$ cat src/rtl/pool_pkg.sv
// Shared types and helpers for the ReLU + 2x2 max-pool stage.
// Latency: n/a (types, constants and a combinational helper only).
// Backpressure: n/a.
//
// Contents:
//   DW           - default sample width
//   sample_t     - signed two's-complement sample
//   pool_state_t - frame sequencing states
//   smax()       - signed maximum of two samples
package pool_pkg;

    localparam int DW = 16;

    typedef logic signed [DW-1:0] sample_t;

    typedef enum logic [1:0] {
        IDLE     = 2'd0,
        ROW_EVEN = 2'd1,
        ROW_ODD  = 2'd2
    } pool_state_t;

    // Both operands are signed, so '>' is a two's-complement compare.
    function automatic sample_t smax(input sample_t a, input sample_t b);
        return (a > b) ? a : b;
    endfunction

endpackage

$ cat src/rtl/pool_row_buf.sv
// Row buffer holding horizontal pair maxima of the even row until the odd row pairs with them.
// Latency: write takes effect at the next clock edge; read is combinational.
// Backpressure: none; one write and one read per cycle are always accepted.
//
// Ports:
//   clk, rst_n       - clock, asynchronous active-low reset (clears every entry)
//   wr_en/wr_addr/wr_dat - write port
//   rd_addr/rd_dat   - combinational read port (out-of-range address reads 0)
module pool_row_buf
    import pool_pkg::*;
#(
    parameter int DEPTH = 2,
    parameter int AW    = 2
) (
    input  logic          clk,
    input  logic          rst_n,
    input  logic          wr_en,
    input  logic [AW-1:0] wr_addr,
    input  sample_t       wr_dat,
    input  logic [AW-1:0] rd_addr,
    output sample_t       rd_dat
);

    sample_t mem [DEPTH];

    // Address decode by compare keeps the address width free of the
    // depth, so callers can pass their full column-counter width.
    always_ff @(posedge clk or negedge rst_n) begin
        if (!rst_n) begin
            for (int i = 0; i < DEPTH; i++) begin
                mem[i] <= '0;
            end
        end else if (wr_en) begin
            for (int i = 0; i < DEPTH; i++) begin
                if (wr_addr == AW'(i)) begin
                    mem[i] <= wr_dat;
                end
            end
        end
    end

    always_comb begin
        rd_dat = '0;
        for (int i = 0; i < DEPTH; i++) begin
            if (rd_addr == AW'(i)) begin
                rd_dat = mem[i];
            end
        end
    end

endmodule

$ cat src/rtl/relu_maxpool_2x2.sv
// Optional ReLU then 2x2 stride-2 max-pool over a raster-ordered signed ofmap stream.
// Latency: pool_valid one cycle after the din_valid carrying the window's last sample.
// Backpressure: none; din_valid gaps stall the counters, every pool_valid must be taken.
//
// Ports:
//   clk, rst_n             - clock, asynchronous active-low reset
//   start                  - one-cycle pulse, (re)arms for a new frame; a sample in the same cycle is dropped
//   din, din_valid         - signed ofmap sample stream
//   pool_out, pool_valid   - pooled sample and its one-cycle strobe; pool_out holds between strobes
//   busy                   - frame in progress
//   done                   - one-cycle pulse when the last full pair of rows has been consumed
//
// Build option: define RELU_MAXPOOL_RELU_EN to clamp negative inputs to 0
// before any comparison; otherwise raw signed values are pooled.
module relu_maxpool_2x2
    import pool_pkg::*;
#(
    parameter int DW   = pool_pkg::DW,
    parameter int OF_W = 4,
    parameter int OF_H = 4
) (
    input  logic          clk,
    input  logic          rst_n,
    input  logic          start,
    input  logic [DW-1:0] din,
    input  logic          din_valid,
    output logic [DW-1:0] pool_out,
    output logic          pool_valid,
    output logic          busy,
    output logic          done
);

    localparam int CW    = (OF_W > 1) ? $clog2(OF_W) : 1;
    localparam int RW    = $clog2(OF_H) + 1;
    localparam int DEPTH = OF_W / 2;

    localparam logic [CW-1:0] COL_LAST  = CW'(OF_W - 1);
    // A trailing odd row can never complete a window, so the frame ends
    // after the last full pair of rows.
    localparam logic [RW-1:0] ROW_LIMIT = RW'(OF_H - (OF_H % 2));

    pool_state_t   state, state_nxt;
    logic [CW-1:0] col_cnt, col_nxt;
    logic [RW-1:0] row_cnt, row_nxt, row_inc;

    sample_t       cur;
    sample_t       prev;
    sample_t       hmax;
    sample_t       buf_rd;
    sample_t       pool_q, pool_nxt;
    logic          pv_q, pv_nxt;
    logic          done_q, done_nxt;
    logic          prev_we;
    logic          buf_we;
    logic [CW-1:0] buf_addr;
    logic          col_odd;
    logic          col_end;

`ifdef RELU_MAXPOOL_RELU_EN
    assign cur = din[DW-1] ? '0 : sample_t'(din);
`else
    assign cur = sample_t'(din);
`endif

    assign hmax     = smax(prev, cur);
    assign buf_addr = col_cnt >> 1;
    assign col_odd  = col_cnt[0];
    assign col_end  = (col_cnt == COL_LAST);
    assign row_inc  = row_cnt + 1'b1;

    pool_row_buf #(
        .DEPTH (DEPTH),
        .AW    (CW)
    ) u_row_buf (
        .clk     (clk),
        .rst_n   (rst_n),
        .wr_en   (buf_we),
        .wr_addr (buf_addr),
        .wr_dat  (hmax),
        .rd_addr (buf_addr),
        .rd_dat  (buf_rd)
    );

    always_ff @(posedge clk or negedge rst_n) begin
        if (!rst_n) begin
            state <= IDLE;
        end else begin
            state <= state_nxt;
        end
    end

    always_comb begin
        state_nxt = state;
        col_nxt   = col_cnt;
        row_nxt   = row_cnt;
        pool_nxt  = pool_q;
        pv_nxt    = 1'b0;
        done_nxt  = 1'b0;
        prev_we   = 1'b0;
        buf_we    = 1'b0;

        // start wins over everything: it aborts any frame in flight and
        // drops a sample arriving in the same cycle.
        if (start) begin
            state_nxt = ROW_EVEN;
            col_nxt   = '0;
            row_nxt   = '0;
        end else begin
            case (state)
                IDLE: begin
                end

                ROW_EVEN: begin
                    if (din_valid) begin
                        // Even column latches the left sample; odd column
                        // stores the pair maximum for the odd row.
                        prev_we = !col_odd;
                        buf_we  = col_odd;
                        if (col_end) begin
                            state_nxt = ROW_ODD;
                            col_nxt   = '0;
                            row_nxt   = row_inc;
                        end else begin
                            col_nxt = col_cnt + 1'b1;
                        end
                    end
                end

                ROW_ODD: begin
                    if (din_valid) begin
                        prev_we = !col_odd;
                        if (col_odd) begin
                            pool_nxt = smax(hmax, buf_rd);
                            pv_nxt   = 1'b1;
                        end
                        if (col_end) begin
                            col_nxt = '0;
                            row_nxt = row_inc;
                            if (row_inc >= ROW_LIMIT) begin
                                state_nxt = IDLE;
                                done_nxt  = 1'b1;
                            end else begin
                                state_nxt = ROW_EVEN;
                            end
                        end else begin
                            col_nxt = col_cnt + 1'b1;
                        end
                    end
                end

                default: begin
                    state_nxt = IDLE;
                end
            endcase
        end
    end

    always_ff @(posedge clk or negedge rst_n) begin
        if (!rst_n) begin
            col_cnt <= '0;
            row_cnt <= '0;
            prev    <= '0;
            pool_q  <= '0;
            pv_q    <= 1'b0;
            done_q  <= 1'b0;
        end else begin
            col_cnt <= col_nxt;
            row_cnt <= row_nxt;
            pool_q  <= pool_nxt;
            pv_q    <= pv_nxt;
            done_q  <= done_nxt;
            if (prev_we) begin
                prev <= cur;
            end
        end
    end

    assign pool_out   = pool_q;
    assign pool_valid = pv_q;
    assign done       = done_q;
    assign busy       = (state != IDLE);

endmodule

$ cat config.mk
export PLATFORM = asap7
export DESIGN_NAME = relu_maxpool_2x2
export DESIGN_NICKNAME = d
export VERILOG_FILES = /design/src/rtl/pool_pkg.sv /design/src/rtl/pool_row_buf.sv /design/src/rtl/relu_maxpool_2x2.sv
export SDC_FILE = /design/constraint.sdc
export NUM_CORES = 1
export LEC_CHECK = 0
export ABC_AREA = 0
export BUFFER_PORTS_ARGS = -buffer_cell BUFx2_ASAP7_75t_R
export CAP_MARGIN = 20
export CORE_MARGIN = 0.5
export CORE_UTILIZATION = 30
export CORNER = TC
export DETAILED_ROUTE_END_ITERATION = 10
export MAX_ROUTING_LAYER = M5
export PLACE_DENSITY = 0.54
export SYNTH_ARGS = -nofsm -noshare
export SYNTH_HDL_FRONTEND = slang
export SYNTH_SLANG_ARGS = --single-unit
export TNS_END_PERCENT = 50
$ cat constraint.sdc
# times in ps, capacitances in fF
create_clock -name clk -period 685 [get_ports clk]
set_input_delay 34.25 -clock clk [delete_from_list [all_inputs] [get_ports clk]]
set_output_delay 34.25 -clock clk [all_outputs]
set_load 10 [all_outputs]
==> qor.yml <==
powerDensity_nw_per_um2: 6420
ys_ff_latch: 73
r2r_slack_ps: 52
final_nets: 717
drt_iter0_drc: 144
synth_area_um2: 77.9
drt_pre_antenna_iters: 4
drv_slew: 0
whs_path_depth: 3
fin_crit_ps: 633
wl_per_cell_um: 2.18
post-synth-top-count-cell: "DFFASRHQNx1"
crit_type: "flop to flop"
core_um2: 255
seq_power_share_pct: 32.0
critPathCaptureType: "flop"
tightestPinTransition_ps: 205
arrival_ps: 690
min_to: "prev[6]"
cts_buffers: 9
h-tree-depth: 3
swShare_pct: 42.1
fillers: 1242
cts_resized: 0
die_w_um: 17.1
regArea_um2: 27.7
row_count: 59
switching_power_uw: 239
cp.required_ps: 742
setup_viol: 0
p_comb_share_pct: 52.7
wl_m3_um: 965
ys_types: 40
ys_top_cells_by_count: "DFFASRHQNx1 (73), NAND2x1 (61), INVx1 (59), OA21x2 (59), AND4x1 (33)"
cp_max_fo: 19
grt_max_degree: 74
cts_buffer_depth: 2
cts.sinks: 73
peakVddDrop_v: 0.00151
grt_pass1_vias: 5612
num_vias: 6035
syn_to_final_growth_pct: 13.7
final_antenna_net_count: 0
tns_ps: 0
avgViaCountPerCell: 7.36
skew_ps: 5.66
worstSetupStartpointType: "flop"
postCtsSetupRepairBufs: 0
grt-ovfl-total: 0
cts_hold_buffers: 17
reg2regPathDepth: 13
synthCells: 586
initial_utilization_pct: 30.5
n_antenna_cell: 0
hpwlAfterDp_um: 1280
yosysTopAreaCell: "DFFASRHQNx1"
synthFlopType: "DFFASRHQNx1"
yosys.area.top_type_share_pct: 35.5
hp-start: "din[6]"
dieHeight_um: 17.1
whs_ps: 9.35
gp_congestion: 0.625
slew_headroom_pct: 36.0
top_layer: "M5"
multi_input_area_um2: 43.8
intPower_uw: 329
groute.usage.overall_pct: 9.52
clk_pin_slew_ps: 30
drc: 0
ys_top_cells_by_area: "DFFASRHQNx1 (36%), OA21x2 (7.7%), NAND2x1 (6.8%)"
clockRootBuffer: "BUFx4"
clkPwrFrac_pct: 15.3
ioPinCount: 39
yosysWarningCount: 1
final_layout_size_suffix_gt1_share_pct: 34.8
r2r_start: "prev[9]"
p_leak_uw: 0.0633
finalWirelength_um: 1790
io_buffers: 38
synthArstFlopShare_pct: 100
clock_latency_ps: 67
wl_m2_um: 703
period_share_pct: 92.4
rsz0062_at_grt: "false"
hp-class: "input port to flop"
outcome: "complete, no violations"
crit_start: "prev[9]"
cts_tree: "built"
wl_m4_um: 89
syn-mean-instance-area_um2: 0.133
maxCapViolations: 0
final-hold-violation-count: 0
max_freq_mhz: 1580
grt_pass1_wl_um: 2810
die_area_um2: 293
regToRegEndpoint: "pool_out[3]"
yosysSeqAreaShare_pct: 35.5
-- layout make-up --
type | count | area share (%)
repair buffers | 71 | 6.60
flip-flops and latches | 73 | 31.2
tie cells | 73 | 3.60
well taps | 118 | 3.88
multi-input cells | 410 | 49.4
clock buffers | 9 | 1.04
clock inverters | 7 | 1.33
inverters | 59 | 2.91
-- layer usage --
layer / track usage [%] / up-vias
M1: - / 2211
M2: 16.5 / 3480
M3: 16.1 / 305
M4: 1.30 / 39
M5: 1.57 / 0
M6: - / 0
M7: - / -
-- logic make-up (layout without fill, tap and decap cells) --
| kind of cell | Yosys count | after routing | share of synthesized area (%) |
|---|---|---|---|
| AND/OR/NAND/NOR | 214 | 214 | 25.7 |
| AO/OA/AOI/OAI | 172 | 172 | 25.7 |
| buffers and inverters | 102 | 146 | 8.29 |
| flip-flops | 73 | 73 | 35.5 |
| XOR/XNOR | 17 | 17 | 3.55 |
| adder cells (fa/ha/maj) | 7 | 7 | 1.18 |
| other | 1 | 73 | 0.0561 |
-- power groups by stage --
stage                     Combinational (uW)  Clock [uW]  Sequential [uW]
after floorplan                          276           0              180
after global placement                   292           0              185
after detailed placement                 295           0              186
after CTS                                298        88.3              182
after global routing                     313        92.1              184
final                                    299        87.0              182
-- sequential cells by signal (all words and copies together) (netlist names) --
register / count
pool_valid: 1
pool_out: 16
done: 1
state: 2
prev: 16
col_cnt: 2
u_row_buf.mem: 32
row_cnt: 3
-- cell usage in the layout (no fill, tap or decap), drive strengths merged --
master	Yosys	final
AND2	32	32
AND3	13	13
AND4	34	34
AND5	2	2
AO21	29	29
AO221	4	4
AO222	1	1
AO32	1	1
AOI21	15	15
AOI22	1	1
AOI221	15	15
BUF	43	80
CKINVDC	0	2
DFFASRHQN	73	73
INV	59	64
MAJ	7	7
NAND2	62	62
NAND3	2	2
NOR2	18	18
NOR3	2	2
OA21	59	59
OA211	27	27
OA22	2	2
OA31	1	1
OAI21	16	16
OAI22	1	1
OR2	11	11
OR3	16	16
OR4	19	19
OR5	3	3
TIEHI	1	73
XNOR2	7	7
XOR2	10	10
-- stage by stage --
| step | worst slack, ps | area [um2] | power (uW) | cells | util (%) |
|---|---|---|---|---|---|
| after global placement | 69.3 | 84.5 | 478 | 783 | 33.1 |
| final | 52.2 | 88.6 | 568 | 820 | 34.7 |
| after detailed placement | 62.3 | 84.5 | 481 | 783 | 33.1 |
| after global routing | 35.1 | 88.6 | 589 | 820 | 34.7 |
| after CTS | 57.7 | 87.8 | 568 | 816 | 34.4 |
| after floorplan | 154 | 81.1 | 456 | 658 | - |
-- worst max-delay path by stage --
stage	end	slack, ps	depth (start not counted)
2_1_floorplan	pool_out[8]	154	15
3_3_place_gp	pool_out[2]	69	13
3_5_place_dp	pool_out[3]	62	13
4_1_cts	pool_out[3]	58	13
5_1_grt	pool_out[2]	35	13
6_report	pool_out[3]	52	13
-- worst max-delay path, cell delays in order, from the launching register on --
cell	delay [ps]
DFFASRHQNx1	91
XNOR2x1	33
OR3x1	34
OR3x2	44
OA22x2	55
BUFx3	45
AND4x1	29
OR4x1	37
OR5x1	60
AO221x1	39
AO221x1	30
BUFx3	33
NAND2x2	49
AOI221x1	30
(Power assumes the default switching activity.)
